The PDK used here is IHP SG13G2 with a modified .lib file: the timing, capacitance and power values were changed, while the .lef, .gds and wire RC files are unchanged. All results below are for the modified .lib, and differ from what the original PDK gives.

`src/rtl/sev_seg_pkg.sv`:
```
// rtl/sev_seg_pkg.sv - shared types, glyph constants and helpers for the seven-segment bank
package sev_seg_pkg;

    typedef enum logic [1:0] {
        IDLE,
        SHIFT,
        UPDATE
    } seg_state_t;

    localparam logic [7:0] SEG_BLANK = 8'hFF;
    localparam logic [7:0] SEG_DASH  = 8'hBF;

    // Active-low patterns, dp off; non-decimal nibbles render blank.
    function automatic logic [7:0] digit_glyph(input logic [3:0] nibble);
        logic [7:0] pat;
        case (nibble)
            4'd0:    pat = 8'hC0;
            4'd1:    pat = 8'hF9;
            4'd2:    pat = 8'hA4;
            4'd3:    pat = 8'hB0;
            4'd4:    pat = 8'h99;
            4'd5:    pat = 8'h92;
            4'd6:    pat = 8'h82;
            4'd7:    pat = 8'hF8;
            4'd8:    pat = 8'h80;
            4'd9:    pat = 8'h90;
            default: pat = SEG_BLANK;
        endcase
        return pat;
    endfunction

    function automatic longint unsigned pow10(input int n);
        longint unsigned p;
        p = 1;
        for (int i = 0; i < n; i++) begin
            p = p * 10;
        end
        return p;
    endfunction

endpackage

```
`src/rtl/seg_glyph.sv`:
```
// rtl/seg_glyph.sv - one digit: BCD nibble, dp and leading-zero blank to an active-low pattern
module seg_glyph
    import sev_seg_pkg::*;
(
    input  logic [3:0] nibble,
    input  logic       dp,
    input  logic       lz_blank,
    output logic [7:0] pattern
);

    logic [7:0] base;

    assign base    = lz_blank ? SEG_BLANK : digit_glyph(nibble);
    // A blanked leading digit still carries its decimal point.
    assign pattern = {base[7] & ~dp, base[6:0]};

endmodule

```
`src/rtl/sev_seg_bank.sv`:
```
// rtl/sev_seg_bank.sv - double-dabble binary-to-BCD converter driving a bank of seven-segment digits
module sev_seg_bank
    import sev_seg_pkg::*;
#(
    parameter int NUM_DIGITS = 6,
    parameter int BIN_WIDTH  = 20,
    parameter int ACTIVE_LOW = 1,
    parameter int BLANK_LZ   = 1
) (
    input  logic                    clk,
    input  logic                    rst,
    input  logic                    start,
    input  logic [BIN_WIDTH-1:0]    value,
    input  logic [NUM_DIGITS-1:0]   dp_mask,
    input  logic                    blank,
    output logic                    busy,
    output logic                    done,
    output logic                    overflow,
    output logic [8*NUM_DIGITS-1:0] segs
);

    localparam int              BCD_W   = 4 * NUM_DIGITS;
    localparam int              CNT_W   = $clog2(BIN_WIDTH + 1);
    localparam longint unsigned MAX_VAL = pow10(NUM_DIGITS) - 1;
    localparam logic [7:0]      SEG_OFF = (ACTIVE_LOW != 0) ? SEG_BLANK : ~SEG_BLANK;

    seg_state_t              state;
    logic [CNT_W-1:0]        cnt;
    logic [BCD_W-1:0]        bcd;
    logic [BCD_W-1:0]        adj;
    logic [BIN_WIDTH-1:0]    bin;
    logic [NUM_DIGITS-1:0]   dp_cap;
    logic                    ovf_cap;
    logic [NUM_DIGITS-1:0]   lz;
    logic                    seen;
    logic [8*NUM_DIGITS-1:0] glyph_pat;
    logic [8*NUM_DIGITS-1:0] next_segs;
    logic [8*NUM_DIGITS-1:0] segs_reg;
    logic [7:0]              pat;

    always_comb begin
        adj = bcd;
        for (int k = 0; k < NUM_DIGITS; k++) begin
            if (bcd[4*k +: 4] >= 4'd5) begin
                adj[4*k +: 4] = bcd[4*k +: 4] + 4'd3;
            end
        end
    end

    // A digit is a leading zero when it and every digit above it are zero; digit 0 never is.
    always_comb begin
        lz   = '0;
        seen = 1'b0;
        for (int k = NUM_DIGITS - 1; k >= 1; k--) begin
            if (bcd[4*k +: 4] != 4'd0) begin
                seen = 1'b1;
            end
            lz[k] = (BLANK_LZ != 0) && !seen;
        end
    end

    for (genvar g = 0; g < NUM_DIGITS; g++) begin : g_digit
        seg_glyph u_glyph (
            .nibble   (bcd[4*g +: 4]),
            .dp       (dp_cap[g]),
            .lz_blank (lz[g]),
            .pattern  (glyph_pat[8*g +: 8])
        );
    end

    always_comb begin
        next_segs = '0;
        pat       = SEG_BLANK;
        for (int k = 0; k < NUM_DIGITS; k++) begin
            pat = ovf_cap ? SEG_DASH : glyph_pat[8*k +: 8];
            next_segs[8*k +: 8] = (ACTIVE_LOW != 0) ? pat : ~pat;
        end
    end

    always_ff @(posedge clk or posedge rst) begin
        if (rst) begin
            state    <= IDLE;
            cnt      <= '0;
            bcd      <= '0;
            bin      <= '0;
            dp_cap   <= '0;
            ovf_cap  <= 1'b0;
            busy     <= 1'b0;
            done     <= 1'b0;
            overflow <= 1'b0;
            segs_reg <= {NUM_DIGITS{SEG_OFF}};
        end else begin
            done <= 1'b0;
            case (state)
                IDLE: begin
                    if (start) begin
                        bin     <= value;
                        dp_cap  <= dp_mask;
                        ovf_cap <= (64'(value) > MAX_VAL);
                        bcd     <= '0;
                        cnt     <= CNT_W'(BIN_WIDTH);
                        busy    <= 1'b1;
                        state   <= SHIFT;
                    end
                end
                SHIFT: begin
                    {bcd, bin} <= {adj, bin} << 1;
                    cnt        <= cnt - CNT_W'(1);
                    if (cnt == CNT_W'(1)) begin
                        state <= UPDATE;
                    end
                end
                UPDATE: begin
                    segs_reg <= next_segs;
                    overflow <= ovf_cap;
                    done     <= 1'b1;
                    busy     <= 1'b0;
                    state    <= IDLE;
                end
                default: state <= IDLE;
            endcase
        end
    end

    assign segs = blank ? {NUM_DIGITS{SEG_OFF}} : segs_reg;

endmodule

```
`config.mk`:
```
export PLATFORM = ihp-sg13g2
export DESIGN_NAME = sev_seg_bank
export DESIGN_NICKNAME = d
export VERILOG_FILES = /design/src/rtl/sev_seg_pkg.sv /design/src/rtl/seg_glyph.sv /design/src/rtl/sev_seg_bank.sv
export SDC_FILE = /design/constraint.sdc
export NUM_CORES = 1
export LEC_CHECK = 0
export BUFFER_PORTS_ARGS = -buffer_cell sg13g2_buf_1
export CAP_MARGIN = 40
export CORE_AREA = 20 20 215 218
export CTS_CLUSTER_SIZE = 4
export DETAILED_ROUTE_END_ITERATION = 8
export DIE_AREA = 0 0 235 238
export GPL_ROUTABILITY_DRIVEN = 0
export LIB_FILES = /design/modified/sg13g2_stdcell_typ_1p20V_25C.lib
export PLACE_DENSITY_LB_ADDON = 0.2
export SYNTH_ARGS = -nofsm -noshare
export SYNTH_HDL_FRONTEND = slang
export SYNTH_SLANG_ARGS = --single-unit
```
`constraint.sdc`:
```
create_clock -name clk -period 3.66 [get_ports clk]
set_clock_uncertainty 0.05 [all_clocks]
set_input_delay 0.366 -clock clk [delete_from_list [all_inputs] [get_ports clk]]
set_output_delay 0.366 -clock clk [all_outputs]
set_load 0.1 [all_outputs]
```
`ihp-sg13g2_excerpts/config.mk`:
```
# Excerpt of ihp-sg13g2/config.mk
# A value set with ?= is a default, which the design's own settings replace.
export DONT_USE_CELLS += \
sg13g2_lgcp_1 \
sg13g2_sighold \
sg13g2_slgcp_1 \
sg13g2_dfrbp_2
export IO_PLACER_V ?= Metal2
export IO_PLACER_H ?= Metal3
export MIN_ROUTING_LAYER    ?= Metal2
export MAX_ROUTING_LAYER    ?= Metal5
```
`ihp-sg13g2_excerpts/tech.lef`:
```
# Excerpt of ihp-sg13g2/lef/sg13g2_tech.lef
LAYER Metal2
  TYPE ROUTING ;
  DIRECTION VERTICAL ;
  PITCH 0.48 ;
  WIDTH 0.20 ;
END Metal2
LAYER Metal3
  TYPE ROUTING ;
  DIRECTION HORIZONTAL ;
  PITCH 0.42 ;
  WIDTH 0.20 ;
END Metal3
LAYER Metal4
  TYPE ROUTING ;
  DIRECTION VERTICAL ;
  PITCH 0.48 ;
  WIDTH 0.20 ;
END Metal4
LAYER Metal5
  TYPE ROUTING ;
  DIRECTION HORIZONTAL ;
  PITCH 0.42 ;
  WIDTH 0.20 ;
END Metal5
# Excerpt of ihp-sg13g2/lef/sg13g2_stdcell.lef
SITE CoreSite
  CLASS CORE ;
  SIZE 0.48 BY 3.78 ;
END CoreSite
```
`ihp-sg13g2_excerpts/setRC.tcl`:
```
# Excerpt of ihp-sg13g2/setRC.tcl
# kohm/um and pF/um, for estimates until the routed wires are extracted.
set_layer_rc -layer Metal2 -resistance 2.53519E-03 -capacitance 1.69121E-04
set_layer_rc -layer Metal3 -resistance 1.54329E-03 -capacitance 1.82832E-04
set_layer_rc -layer Metal4 -resistance 6.31424E-04 -capacitance 1.66454E-04
set_layer_rc -layer Metal5 -resistance 6.84051E-04 -capacitance 8.57431E-05
set_wire_rc -signal -resistance 2.07259E-03 -capacitance 1.73072E-04
set_wire_rc -clock -resistance 2.48603E-03 -capacitance 1.44812E-04
```
`ihp-sg13g2_excerpts/modified/cells.lib`:
```
/* modified .lib (not the original values) */
/* An excerpt, not the whole library; the values are the modified ones that the flow read. It holds,
   for a selection of cell families, the type with the most instances after synthesis (run 1). It
   also covers part of the worst setup path after synthesis (run 1). Some of that path's arcs have
   their delay table, with only the index points near the path's slews and loads. The other tables
   are samples, cut to their first index points. Everything else is left out. */
/* /design/modified/sg13g2_stdcell_typ_1p20V_25C.lib (modified) */
library (sg13g2_stdcell_typ_1p20V_25C) {
  delay_model : table_lookup;
  capacitive_load_unit (1,pf);
  leakage_power_unit : "1pW";
  time_unit : "1ns";
  voltage_unit : "1V";
  input_threshold_pct_fall : 50;
  input_threshold_pct_rise : 50;
  nom_voltage : 1.2;
  output_threshold_pct_fall : 50;
  output_threshold_pct_rise : 50;
  slew_lower_threshold_pct_fall : 20;
  slew_lower_threshold_pct_rise : 20;
  slew_upper_threshold_pct_fall : 80;
  slew_upper_threshold_pct_rise : 80;
  power_lut_template (POWER_7x7ds1) {
    variable_1 : input_transition_time;
    variable_2 : total_output_net_capacitance;
  }
  lu_table_template (TIMING_DELAY_7x7ds1) {
    variable_1 : input_net_transition;
    variable_2 : total_output_net_capacitance;
  }
  power_lut_template (passive_POWER_7x1ds1) {
    variable_1 : input_transition_time;
  }
  cell (sg13g2_a21oi_1) {
    area : 9.072;
    cell_leakage_power : 124.78;
    pin (Y) {
      direction : "output";
      function : "!((A1*A2)+B1)";
      timing () {
        related_pin : "A1";
        timing_sense : negative_unate;
        timing_type : combinational;
        cell_rise (TIMING_DELAY_7x7ds1) {
          index_1 ("0.0186, 0.0966, 0.174");
          index_2 ("0.001, 0.0234, 0.039");
          values ( \
            "0.0389355, 0.148323, 0.223051", \
            "0.0602977, 0.175264, 0.250344", \
            "0.0719914, 0.197915, 0.27395" \
          );
        }
      }
    }
    pin (A1) {
      direction : "input";
      capacitance : 0.00325503;
    }
    pin (A2) {
      direction : "input";
      capacitance : 0.00329345;
    }
    pin (B1) {
      direction : "input";
      capacitance : 0.00310855;
    }
  }
  cell (sg13g2_and2_1) {
    area : 9.072;
    cell_leakage_power : 101.831;
    pin (X) {
      direction : "output";
      function : "(A*B)";
      timing () {
        related_pin : "A";
        timing_sense : positive_unate;
        timing_type : combinational;
        cell_rise (TIMING_DELAY_7x7ds1) {
          index_1 ("0.0186, 0.0966, 0.174");
          index_2 ("0.001, 0.0234");
          values ( \
            "0.0861867, 0.175607", \
            "0.128033, 0.218719", \
            "0.155494, 0.247254" \
          );
        }
      }
    }
    pin (A) {
      direction : "input";
      capacitance : 0.00200862;
    }
    pin (B) {
      direction : "input";
      capacitance : 0.00200353;
    }
  }
  cell (sg13g2_buf_1) {
    area : 7.2576;
    cell_leakage_power : 126.865;
    pin (X) {
      direction : "output";
      function : "A";
      timing () {
        related_pin : "A";
        timing_sense : positive_unate;
        timing_type : combinational;
        cell_fall (TIMING_DELAY_7x7ds1) {
          index_1 ("0.0186, 0.0966");
          index_2 ("0.001, 0.0234, 0.039");
          values ( \
            "0.0748316, 0.153205, 0.202739", \
            "0.121383, 0.201833, 0.251461" \
          );
        }
      }
    }
    pin (A) {
      direction : "input";
      capacitance : 0.00203705;
    }
  }
  cell (sg13g2_dfrbpq_1) {
    area : 48.9888;
    cell_leakage_power : 377.782;
    pin (Q) {
      direction : "output";
      function : "IQ";
      timing () {
        related_pin : "CLK";
        timing_sense : non_unate;
        timing_type : rising_edge;
        cell_rise (TIMING_DELAY_7x7ds1) {
          index_1 ("0.0186, 0.0966");
          index_2 ("0.001, 0.0234");
          values ( \
            "0.128176, 0.181676", \
            "0.158984, 0.212956" \
          );
        }
      }
    }
    pin (CLK) {
      direction : "input";
      capacitance : 0.00290816;
      internal_power () {
        rise_power (passive_POWER_7x1ds1) {
          index_1 ("0.0186, 0.0966");
          values ( \
            "0.00850604, 0.00820859" \
          );
        }
      }
    }
    pin (D) {
      direction : "input";
      capacitance : 0.0014906;
    }
    pin (RESET_B) {
      direction : "input";
      capacitance : 0.00534099;
    }
    ff (IQ,IQN) {
      clear : "RESET_B'";
      clocked_on : "CLK";
      next_state : "D";
    }
  }
  cell (sg13g2_inv_1) {
    area : 5.4432;
    cell_leakage_power : 44.7323;
    pin (Y) {
      direction : "output";
      function : "!(A)";
      timing () {
        related_pin : "A";
        timing_sense : negative_unate;
        timing_type : combinational;
        cell_rise (TIMING_DELAY_7x7ds1) {
          index_1 ("0.0186, 0.0966, 0.174");
          index_2 ("0.001, 0.0234");
          values ( \
            "0.0304358, 0.125647", \
            "0.0589534, 0.188521", \
            "0.0731998, 0.238324" \
          );
        }
      }
    }
    pin (A) {
      direction : "input";
      capacitance : 0.0031542;
    }
  }
  cell (sg13g2_mux2_1) {
    area : 18.144;
    cell_leakage_power : 167.511;
    pin (X) {
      direction : "output";
      function : "(!S*A0)+(S*A1)";
      timing () {
        related_pin : "A0";
        timing_sense : positive_unate;
        timing_type : combinational;
        cell_rise (TIMING_DELAY_7x7ds1) {
          index_1 ("0.0186, 0.0966");
          index_2 ("0.001, 0.0234");
          values ( \
            "0.0730967, 0.138437", \
            "0.105955, 0.171603" \
          );
        }
      }
    }
    pin (A0) {
      direction : "input";
      capacitance : 0.00230786;
    }
    pin (A1) {
      direction : "input";
      capacitance : 0.00239423;
    }
    pin (S) {
      direction : "input";
      capacitance : 0.00419176;
    }
  }
  cell (sg13g2_nand2_1) {
    area : 7.2576;
    cell_leakage_power : 68.2463;
    pin (Y) {
      direction : "output";
      function : "!(A*B)";
      internal_power () {
        related_pin : "B";
        rise_power (POWER_7x7ds1) {
          index_1 ("0.0186, 0.0966, 0.174");
          index_2 ("0.001, 0.0234, 0.039");
          values ( \
            "0.00170715, 0.00183627, 0.00181467", \
            "0.00157364, 0.00171714, 0.00172169", \
            "0.00167546, 0.00166317, 0.00169565" \
          );
        }
      }
    }
    pin (A) {
      direction : "input";
      capacitance : 0.00239532;
    }
    pin (B) {
      direction : "input";
      capacitance : 0.00247184;
    }
  }
  cell (sg13g2_nand2b_1) {
    area : 9.072;
    pin (Y) {
      direction : "output";
      function : "!(!A_N*B)";
      timing () {
        related_pin : "A_N";
        timing_sense : positive_unate;
        timing_type : combinational;
        cell_fall (TIMING_DELAY_7x7ds1) {
          index_1 ("0.0186, 0.0966");
          index_2 ("0.039, 0.0648, 0.108");
          values ( \
            "0.175984, 0.259547, 0.399103", \
            "0.202019, 0.285677, 0.425597" \
          );
        }
      }
    }
    pin (A_N) {
      direction : "input";
      capacitance : 0.00186101;
    }
    pin (B) {
      direction : "input";
      capacitance : 0.00251106;
    }
  }
  cell (sg13g2_nor2_1) {
    area : 7.2576;
    cell_leakage_power : 94.5328;
    pin (Y) {
      direction : "output";
      function : "!(A+B)";
      timing () {
        related_pin : "A";
        timing_sense : negative_unate;
        timing_type : combinational;
        cell_rise (TIMING_DELAY_7x7ds1) {
          index_1 ("0.0186, 0.0966, 0.174");
          index_2 ("0.001, 0.0234, 0.039");
          values ( \
            "0.060405, 0.249, 0.378282", \
            "0.0944793, 0.293818, 0.423534", \
            "0.112994, 0.332922, 0.464293" \
          );
        }
      }
    }
    pin (A) {
      direction : "input";
      capacitance : 0.00288865;
    }
    pin (B) {
      direction : "input";
      capacitance : 0.00277311;
    }
  }
  cell (sg13g2_o21ai_1) {
    area : 9.072;
    cell_leakage_power : 124.107;
    pin (Y) {
      direction : "output";
      function : "!((A1+A2)*B1)";
      timing () {
        related_pin : "A1";
        timing_sense : negative_unate;
        timing_type : combinational;
        cell_rise (TIMING_DELAY_7x7ds1) {
          index_1 ("0.0186, 0.0966");
          index_2 ("0.001, 0.0234, 0.039");
          values ( \
            "0.051468, 0.172193, 0.254858", \
            "0.0734182, 0.197145, 0.280027" \
          );
        }
      }
      internal_power () {
        related_pin : "B1";
        rise_power (POWER_7x7ds1) {
          index_1 ("0.0186, 0.0966, 0.174");
          index_2 ("0.001, 0.0234");
          values ( \
            "0.0012083, 0.00157471", \
            "0.00109887, 0.00140631", \
            "0.00120466, 0.00130311" \
          );
        }
      }
    }
    pin (A1) {
      direction : "input";
      capacitance : 0.00273096;
    }
    pin (A2) {
      direction : "input";
      capacitance : 0.00270589;
    }
    pin (B1) {
      direction : "input";
      capacitance : 0.0025998;
    }
  }
  cell (sg13g2_or2_1) {
    area : 9.072;
    cell_leakage_power : 117.193;
    pin (X) {
      direction : "output";
      function : "(A+B)";
      timing () {
        related_pin : "A";
        timing_sense : positive_unate;
        timing_type : combinational;
        cell_rise (TIMING_DELAY_7x7ds1) {
          index_1 ("0.0186, 0.0966, 0.174");
          index_2 ("0.001, 0.0234");
          values ( \
            "0.0682037, 0.148033", \
            "0.113172, 0.193634", \
            "0.142171, 0.223685" \
          );
        }
      }
    }
    pin (A) {
      direction : "input";
      capacitance : 0.00180219;
    }
    pin (B) {
      direction : "input";
      capacitance : 0.0016769;
    }
  }
  cell (sg13g2_xnor2_1) {
    area : 14.5152;
    cell_leakage_power : 120.756;
    pin (Y) {
      direction : "output";
      function : "!(A^B)";
      timing () {
        related_pin : "A";
        timing_sense : non_unate;
        timing_type : combinational;
        cell_rise (TIMING_DELAY_7x7ds1) {
          index_1 ("0.0186, 0.0966, 0.174");
          index_2 ("0.001, 0.0234");
          values ( \
            "0.0756106, 0.259117", \
            "0.113894, 0.30383", \
            "0.137676, 0.34245" \
          );
        }
      }
    }
    pin (A) {
      direction : "input";
      capacitance : 0.004385;
    }
    pin (B) {
      direction : "input";
      capacitance : 0.00396888;
    }
  }
}
```
Results with the modified .lib:
## The excerpt's cells in the synthesized netlist (run 1)

Cells by type:

| library cell | number | area of all instances (um^2) |
|---|---|---|
| dfrbpq_1 | 109 | 5339.8 |
| o21ai_1 | 103 | 934.4 |
| nand2_1 | 90 | 653.2 |
| nand2b_1 | 53 | 480.8 |
| a21oi_1 | 47 | 426.4 |
| inv_1 | 46 | 250.4 |
| buf_1 | 38 | 275.8 |
| nor2_1 | 27 | 196.0 |
| and2_1 | 24 | 217.7 |
| xnor2_1 | 14 | 203.2 |
| mux2_1 | 12 | 217.7 |
| or2_1 | 6 | 54.4 |
| other types (19) | 140 | 1559.2 |
| all cells | 709 | 10809.0 |

## Slew, load and delay along the worst setup path after synthesis (run 1)

Ideal clock, no wire load.

- Path kind: in2out
- Input arrival: 0.3660 ns

Arc by arc:

| library cell | timing arc | edges | input transition (ns) | fanout | load capacitance (pF) | cell delay (ns) | arrival at the output (ns) |
|---|---|---|---|---|---|---|---|
| buf_1 | A->X | fall->fall | 0.0000 | 3 | 0.0060 | 0.0812 | 0.4472 |
| buf_1 | A->X | fall->fall | 0.0404 | 10 | 0.0187 | 0.1503 | 0.5975 |
| buf_1 | A->X | fall->fall | 0.0943 | 10 | 0.0184 | 0.1823 | 0.7798 |
| nand2b_1 | A_N->Y | fall->fall | 0.0938 | 1 | 0.1000 | 0.3988 | 1.1785 |

- Arrival: 1.1785 ns
- Required time: 3.2440 ns
- Slack: 2.0655 ns

Results with the modified .lib:
==> flow_summary.ini, run 1 <==
[power]
power_frac_seq_pct = 44.3
power.density_nw_per_um2 = 353
switching_share_pct = 35.5
p_leak_nw = 1100
clkPwrFrac_pct = 21.9
p_sw_mw = 1.51
pwr-share-comb_pct = 33.8
internal-power_mw = 2.75
vdd_drop_max_mv = 9.28

[placement]
dp_hpwl_mm = 16.2
io_buffers = 80
place_inst = 802

[hold_path]
hold_class = input port to flop
hold_path_startpoint = value[5]
whs_path_depth = 3
min_to = bin[5]

[drt]
wire_per_inst_um = 25.4
drt_iter0_drc = 169
routed-wl-metal3_mm = 9.59
viasPerCell = 5.98
wl_metal4_um = 76
ant_nets = 0
wl_metal2_mm = 11.2
drc = 0
wirelength_mm = 20.9
drtPass1Iterations = 4
num_vias = 4913

[sta]
fin_crit_sh_pct = 58.9
rsz0062_at_grt = no
slew_violations = 0
setup_tns_ps = 0
slew_headroom_pct = 75.6
finalCriticalPeriod_ps = 2160
max_freq_mhz = 464
worst_slew_pin_slew_ps = 611
drv_fanout = 1
finalHoldViolations = 0
setup_violations = 0

[yosys]
synth_top_area_cell = dfrbpq_1
ys_dominant_reg_cell = dfrbpq_1
synth.distinct_cells = 31
synth_cells = 709
ys_seq_elements = 109
syn_area_um2 = 10800
ys_seq_area_share_pct = 49.4
yosys.area.top_type_share_pct = 49.4
yosys_warnings = 1
synth_common_cells = 109 x dfrbpq_1, 103 x o21ai_1, 90 x nand2_1
syn-mean-instance-area_um2 = 15.2
synth.most_common_cell = dfrbpq_1
netlist_top_cells_area = dfrbpq_1 49%, o21ai_1 8.6%, nand2_1 6.0%, nand2b_1 4.4%, a21oi_1 3.9%
synth_nets = 739

[worst_setup_path]
reg2regPathDepth = 6
crit_buf_inv = 4
cpMostUsedCell = buf_1
crit_chain = buf_1 > buf_1 > buf_1 > nand2b_1 > buf_1
arrival_ps = 1740
cp_top_family = buffers and inverters
r2r_end = segs_reg[33]
crit_path_end_kind = output port
rrSetupSlack_ps = 1760
critical_path_class = input port to output port
cp_max_fo = 8
cp_slowest_cell = buf_1
crit_path_max_incr_delay_ps = 480
cp.required_ps = 3240
startpoint_type = input port
r2r_start = state[0]

[cells_and_area]
largest_reg_flops = 48
area_growth_pct = 11.7
fin_cells = 822
fillers = 2510
finish.net_count = 851
drive_above_1_share_pct = 3.16
diodes = 0

[clock_network]
cts-resized-gates = 0
hold_buffers = 0
post-cts-setup-buffers = 0
clockBufferDepth = 2
cts_max_level = 4
cts_tree = done
clock-sinks = 109
clk_latency_ps = 430
cts_buffers = 17
root_buffer = buf_8
clkSlewWorstSetupHoldPaths_ps = 50

[die]
chipHeight_um = 238
rows = 51
tap_cells = 0
fp.coreArea_um2 = 37500
io_pins = 81
dieArea_um2 = 55900
fp.dieW_um = 235
initial_core_util_pct = 28.8

[flow_run]
cap_viol_max_count = 0

[global_route]
grt_pass1_wl_mm = 33.5
grt_max_degree = 17
grt_pass1_vias = 5210
grt.total_usage_pct = 5.10
grt_antenna_before_repair = 0
gr-total-overflow = 0

[status]
violations = max-fanout violations
status = finished with violations
-- worst max path at each step --
stage | cells after the start | startpoint | slack [ps] | to
6_report | 5 | blank | 1500 | segs[20]
5_1_grt | 5 | blank | 1300 | segs[24]
4_1_cts | 5 | blank | 1430 | segs[24]
3_5_place_dp | 5 | blank | 1430 | segs[28]
3_3_place_gp | 5 | blank | 1450 | segs[24]
2_1_floorplan | 1 | rst | 280 | bcd[0]
-- stage by stage --
| stage | hold WS, ps | cell area [um2] | power [mW] | util [%] | setup WS [ps] |
|---|---|---|---|---|---|
| after floorplan | 153 | 10800 | 3.07 | - | 276 |
| after global placement | 161 | 11300 | 3.37 | 30.2 | 1450 |
| after detailed placement | 164 | 11300 | 3.37 | 30.2 | 1430 |
| after CTS | 54.2 | 12100 | 4.32 | 32.2 | 1430 |
| after global routing | 47.8 | 12100 | 4.59 | 32.2 | 1300 |
| final | 82.5 | 12100 | 4.26 | 32.2 | 1500 |
-- area by class of cell --
class	instances	area, um2	share of cell area [%]
repair buffers	164	1200	9.93
clock buffers	17	749	6.20
flip-flops and latches	109	5340	44.2
clock inverters	3	16.3	0.135
multi-input cells	482	4520	37.4
inverters	47	258	2.13
-- power groups by stage --
stage	Clock (mW)	Combinational [mW]	Sequential [mW]
after global placement	0	1.45	1.92
after detailed placement	0	1.45	1.91
after floorplan	0	1.25	1.82
after global routing	1.01	1.64	1.94
after CTS	0.961	1.46	1.90
final	0.933	1.44	1.89
-- kinds of logic after synthesis --
family | synth area share, %
AOI/OAI and AO/OA | 16.9
DFF | 49.4
buffers and inverters | 8.83
xor gates and xnor gates | 2.01
muxes | 2.01
and+or+nand+nor | 20.8
-- worst reg2reg max path: cells and delay by family (launching register included) --
kind	cells	stage delay [ps]
DFF	1	200
and+or+nand+nor	3	830
AOI/OAI and AO/OA	1	90
buffers and inverters	2	650
-- routing by layer --
metal	global-route usage [%]	share of wire, %	up-vias
Metal5	0	0	-
Metal4	0	0.36	0
Metal3	8.64	46	28
Metal2	12.1	54	2215
Metal1	-	-	2670
-- placed cells by master, fill, tap and decap left out, types with 16 or more instances in the layout --
cell	synthesis	layout
a21oi_1	47	47
a22oi_1	31	31
and2_1	24	24
buf_1	38	159
buf_16	1	16
dfrbpq_1	109	109
inv_1	46	49
nand2_1	90	90
nand2b_1	53	53
nor2_1	27	27
nor3_1	23	23
o21ai_1	103	103
Note: power is estimated with default switching activity, not from simulation.
==> inputs of run 2 (changes only) <==
==> constraint.sdc (replaced) <==
create_clock -name clk -period 2 [get_ports clk]
set_clock_uncertainty 0.05 [all_clocks]
set_input_delay 0.2 -clock clk [delete_from_list [all_inputs] [get_ports clk]]
set_output_delay 0.2 -clock clk [all_outputs]
set_load 0.1 [all_outputs]
Results with the modified .lib:
==> run 2 against run 1 <==
  * Utilization is 3.3 points higher
  * The flow still finishes with violations (max-fanout violations)
  * Sequential cell count stayed put
  * Final area is 10% higher
  * Cell count is 5.5% higher
  * Critical path depth is 1 higher
  * Worst hold slack worse by 41 ps
==> flow_summary.ini, run 2 (synthesized netlist as in run 1, its figures left out) <==
[sta]
slew_violations = 0
worst_slew_pin_slew_ps = 627
slew_headroom_pct = 75.0
finalHoldViolations = 0
rsz0062_at_grt = no
max_freq_mhz = 621
setup_violations = 0
holdWs_ps = 41.8
drv_fanout = 1
fin_crit_sh_pct = 80.5
finalCriticalPeriod_ps = 1610
setup_tns_ps = 0

[drt]
drc = 0
viasPerCell = 5.76
wirelength_mm = 21.7
num_vias = 4996
drtPass1Iterations = 4
ant_nets = 0
drt_iter0_drc = 131
wire_per_inst_um = 25.0

[flow_run]
cap_viol_max_count = 0

[die]
io_pins = 81
fp.coreArea_um2 = 37500
chipHeight_um = 238
fp.dieW_um = 235
initial_core_util_pct = 28.8
rows = 51
tap_cells = 0
dieArea_um2 = 55900

[worst_setup_path]
cp.required_ps = 1750
startpoint_type = input port
r2r_end = ovf_cap
critical_path_class = input port to output port
critical_path.endpoint = segs[27]
cp_slowest_cell = buf_2
arrival_ps = 1360
cp_max_fo = 8
setup.worst_path.start = blank
r2r_start = state[1]
crit_path_max_incr_delay_ps = 290
crit_path_end_kind = output port
reg2regPathDepth = 4
rrSetupSlack_ps = 450
crit_chain = buf_1 > buf_2 > buf_1 > buf_8 > nand2b_1 > buf_2

[global_route]
grt_antenna_before_repair = 0
grt.metal3_usage_pct = 8.69
grt_pass1_vias = 5287
grt-busiest-layer = Metal2
metal4_usage_pct = 0
grtUsagemetal2_pct = 12.6
gr-total-overflow = 0
grt_pass1_wl_mm = 34.2
grt.total_usage_pct = 5.22
grt_max_degree = 17

[clock_network]
clock-sinks = 109
root_buffer = buf_8
cts-resized-gates = 0
post-cts-setup-buffers = 0
cts_tree = done
cts_max_level = 4
clockBufferDepth = 2
cts_buffers = 17
clk_latency_ps = 430
clkSlewWorstSetupHoldPaths_ps = 40

[power]
p_leak_nw = 1090
clkPwrFrac_pct = 21.0
power.density_nw_per_um2 = 607
pwr-share-comb_pct = 36.3
p_sw_mw = 2.83
power_frac_seq_pct = 42.7
internal-power_mw = 5.26
vdd_drop_max_mv = 6.60
switching_share_pct = 35.0

[status]
violations = max-fanout violations
status = finished with violations

[cells_and_area]
layout_commonest_cell = buf_1
fin_cells = 867
drive_above_1_share_pct = 9.34
area_growth_pct = 23.1
final_cell_mix = 125 x buf_1, 109 x dfrbpq_1, 103 x o21ai_1
fillers = 2447
finish.net_count = 896
largest_reg_flops = 48
diodes = 0

[placement]
io_buffers = 80
place_inst = 822
dp_hpwl_mm = 17.0

[hold_path]
hold_class = input port to flop
-- run 2: cell types whose count changed in the layout (fill, tap and decap cells not counted), sizes merged --
cell	change
dlygate4sd3	+25
buf	+20
-- run 2: power by group through the flow --
stage / Clock [mW] / Sequential (mW) / Combinational (mW)
floorplan: 0 / 3.32 / 2.29
global placement: 0 / 3.49 / 2.91
detailed placement: 0 / 3.50 / 2.91
CTS: 1.75 / 3.46 / 2.97
global route: 1.82 / 3.52 / 3.30
finish: 1.70 / 3.45 / 2.94
-- run 2: area by class of cell --
type	count	area, um2	area share [%]
clock buffer	17	749	5.63
clock inverter	3	16.3	0.123
inverter	47	259	1.95
multi-input combinational	482	4520	33.9
sequential	109	5340	40.1
timing repair buffer	209	2430	18.3
-- run 2: through the flow --
stage               area [um2]  power, mW  setup WS, ps  util [%]
floorplan                10800       5.61           156         -
global placement         12100       6.41           329      32.4
detailed placement       12100       6.41           330      32.4
CTS                      13300       8.18           325      35.5
global route             13300       8.64           248      35.5
finish                   13300       8.08           390      35.5
-- run 2: how the worst min path moves through the flow --
| stage | slack [ps] | cells past startpoint | start | end |
|---|---|---|---|---|
| 6_report | 40 | 5 | value[9] | bin[9] |
| 3_3_place_gp | 160 | 2 | bin[1] | bin[1] |
| 4_1_cts | 20 | 5 | value[15] | bin[15] |
| 5_1_grt | 20 | 5 | value[15] | bin[15] |
| 2_1_floorplan | 150 | 2 | bin[10] | bin[10] |
| 3_5_place_dp | 160 | 2 | bin[12] | bin[12] |
-- run 2: timing repair --
item                                   CTS  global route
endpoints found under the hold margin   25             0
hold buffers                            25             0
setup endpoints to repair                0             0
-- run 2: worst max-delay path, delay by kind of cell --
kind | cells | cell delay, ps
AND/OR/NAND/NOR | 1 | 60
buffers and inverters | 5 | 1100
-- run 2: routing by layer --
layer | vias to the layer above | wire length, um
Metal1 | 2770 | -
Metal2 | 2196 | 11600
Metal3 | 30 | 9910
Metal4 | 0 | 105
Metal5 | - | 0
==> inputs of run 3 (changes only) <==
--- a/config.mk
+++ b/config.mk
@@ -5,12 +5,13 @@
 export SDC_FILE = /design/constraint.sdc
 export NUM_CORES = 1
 export LEC_CHECK = 0
+export ABC_AREA = 1
 export BUFFER_PORTS_ARGS = -buffer_cell sg13g2_buf_1
 export CAP_MARGIN = 40
-export CORE_AREA = 20 20 215 218
+export CORE_AREA = 20 20 211 214
 export CTS_CLUSTER_SIZE = 4
 export DETAILED_ROUTE_END_ITERATION = 8
-export DIE_AREA = 0 0 235 238
+export DIE_AREA = 0 0 231 234
 export GPL_ROUTABILITY_DRIVEN = 0
 export LIB_FILES = /design/modified/sg13g2_stdcell_typ_1p20V_25C.lib
 export PLACE_DENSITY_LB_ADDON = 0.2
==> constraint.sdc (replaced) <==
create_clock -name clk -period 1.7 [get_ports clk]
set_clock_uncertainty 0.05 [all_clocks]
set_input_delay 0.17 -clock clk [delete_from_list [all_inputs] [get_ports clk]]
set_output_delay 0.17 -clock clk [all_outputs]
set_load 0.1 [all_outputs]
Results with the modified .lib:
==> run 3 against run 2 <==
  * Sequential power up 26%
  * The flow still finishes with violations (max-fanout violations)
  * Critical endpoint is now ovf_cap
  * Highest routed layer unchanged
  * Worst hold slack better by 38 ps
  * Clock power up 17%
==> flow_summary.ini, run 3 <==
[status]
status = finished with violations
violations = max-fanout violations

[clock_network]
cts_tree = done
cts-resized-gates = 0
clk_latency_ps = 420
cts_buffers = 17
clock-sinks = 109
root_buffer = buf_8
clkSlewWorstSetupHoldPaths_ps = 50
clockBufferDepth = 2
post-cts-setup-buffers = 0
cts_max_level = 4
hold_buffers = 29

[sta]
rsz0062_at_grt = no
max_freq_mhz = 633
drv_fanout = 1
slew_headroom_pct = 76.0
setup_violations = 0
setup_tns_ps = 0
finalCriticalPeriod_ps = 1580
worst_slew_pin_slew_ps = 602
slew_violations = 0
holdWs_ps = 79.5
setup_slack_ps = 120
fin_crit_sh_pct = 92.9
finalHoldViolations = 0

[global_route]
grt_max_degree = 17
gr-total-overflow = 0
grt_antenna_before_repair = 0
grt_pass1_vias = 5548
grt.total_usage_pct = 5.37
grt_pass1_wl_mm = 34.1

[yosys]
netlist_top_cells_area = dfrbpq_1 51%, nand2_1 13%, o21ai_1 9.2%, inv_1 4.7%, a21oi_1 3.6%
ys_seq_area_share_pct = 51.3
yosys.area.top_type_share_pct = 51.3
synth.distinct_cells = 26
synth_nets = 747
synth.most_common_cell = nand2_1
yosys_warnings = 1
ys_dominant_reg_cell = dfrbpq_1
synth_common_cells = 186 x nand2_1, 109 x dfrbpq_1, 106 x o21ai_1
synth_cells = 717
synth_top_area_cell = dfrbpq_1
syn-mean-instance-area_um2 = 14.5
syn_area_um2 = 10400
ys_seq_elements = 109

[worst_setup_path]
cp_slowest_cell = dlygate4sd3_1
cp_top_family = buffers and inverters
critical_path_class = input port to flop
crit_path_max_incr_delay_ps = 560
cp_max_fo = 4
startpoint_type = input port
crit_chain = buf_1 > dlygate4sd3_1 > nand3_1 > inv_2 > nand3b_1 > dlygate4sd3_1 > o21ai_1
crit_path_end_kind = flop
crit_buf_inv = 4
r2r_start = state[0]
arrival_ps = 1850
setup.worst_path.start = start
rrSetupSlack_ps = 150
cp.required_ps = 1970
cpMostUsedCell = dlygate4sd3_1

[drt]
drc = 0
wl_metal2_mm = 10.4
ant_nets = 0
wirelength_mm = 21.0
drt_iter0_drc = 131
wire_per_inst_um = 24.3
drtPass1Iterations = 4
routed-wl-metal3_mm = 10.4
num_vias = 5004
viasPerCell = 5.78
wl_metal4_um = 183

[die]
chipHeight_um = 234
rows = 50
initial_core_util_pct = 28.9
tap_cells = 0
dieArea_um2 = 54100
fp.dieW_um = 231
io_pins = 81
fp.coreArea_um2 = 36000

[cells_and_area]
diodes = 0
largest_reg_flops = 48
drive_above_1_share_pct = 12.1
fillers = 2326
layout_commonest_cell = nand2_1
final_cell_mix = 186 x nand2_1, 109 x dfrbpq_1, 106 x o21ai_1
fin_cells = 865
finish.net_count = 894
area_growth_pct = 25.1

[power]
p_leak_nw = 1040
p_total_mw = 10.0
power.density_nw_per_um2 = 769
vdd_drop_max_mv = 7.73

[placement]
place_inst = 816
pre_cts_slack_ps = 305
io_buffers = 80
dp_hpwl_mm = 16.4

[flow_run]
cap_viol_max_count = 0

[hold_path]
hold_class = input port to flop
hold_path_startpoint = start
-- run 3: cell count changes after synthesis, sizes merged, moves of 12 or more --
cell    change
xnor2      -13
nor3       -24
nand2     +101
inv        +58
nand2b     -49
mux2       -12
buf        -27
and2       -22
nand3      +25
-- run 3: kinds of logic (layout without fill, tap and decap cells) --
logic type,after synthesis,in the layout,synth area share (%)
AND/OR/NAND/NOR,276,276,21.3
AO/OA/AOI/OAI,182,182,16.6
buffers and inverters,149,297,10.6
flip-flops,109,109,51.3
XOR/XNOR,1,1,0.140
-- run 3: stage by stage --
| step | area, um2 | utilization [%] |
|---|---|---|
| after floorplan | 10400 | - |
| after global placement | 11800 | 32.7 |
| after detailed placement | 11800 | 32.7 |
| after CTS | 13000 | 36.1 |
| after global routing | 13000 | 36.1 |
| final | 13000 | 36.1 |
-- run 3: worst paths after layout --
path / endpoint / depth (start not counted)
min in group asynchronous: segs_reg[20] / 3
min: bcd[6] / 4
max reg2reg: bin[0] / 5
min reg2reg: segs_reg[15] / 2
max in group asynchronous: bcd[9] / 4
max: ovf_cap / 7
-- run 3: area by class of cell --
cell class / instances / area (um2) / area share [%]
sequential: 109 / 5340 / 41.0
multi-input combinational: 459 / 3970 / 30.5
timing repair buffer: 172 / 2320 / 17.9
clock buffer: 17 / 749 / 5.76
inverter: 105 / 615 / 4.73
clock inverter: 3 / 16.3 / 0.125
-- run 3: worst reg2reg max path: stages (launching register included) --
cell and delay (ps):
dfrbpq_1 170, o21ai_1 310, buf_1 310, nand2_1 60, o21ai_1 30, dlygate4sd3_1 530
-- run 3: layer usage --
layer | vias to the layer above | track usage [%] | part of all wire (%)
Metal5 | - | 0 | 0
Metal4 | 0 | 0.114 | 0.87
Metal3 | 20 | 9.71 | 50
Metal2 | 2274 | 11.9 | 50
Metal1 | 2710 | - | -
-- run 3: where the power goes --
| part | total, mW | switching [mW] | internal [mW] |
|---|---|---|---|
| registers | 4.36 | 0.495 | 3.86 |
| logic | 3.66 | 2.47 | 1.19 |
| clock network | 1.99 | 0.717 | 1.27 |
| total | 10.0 | 3.68 | 6.33 |
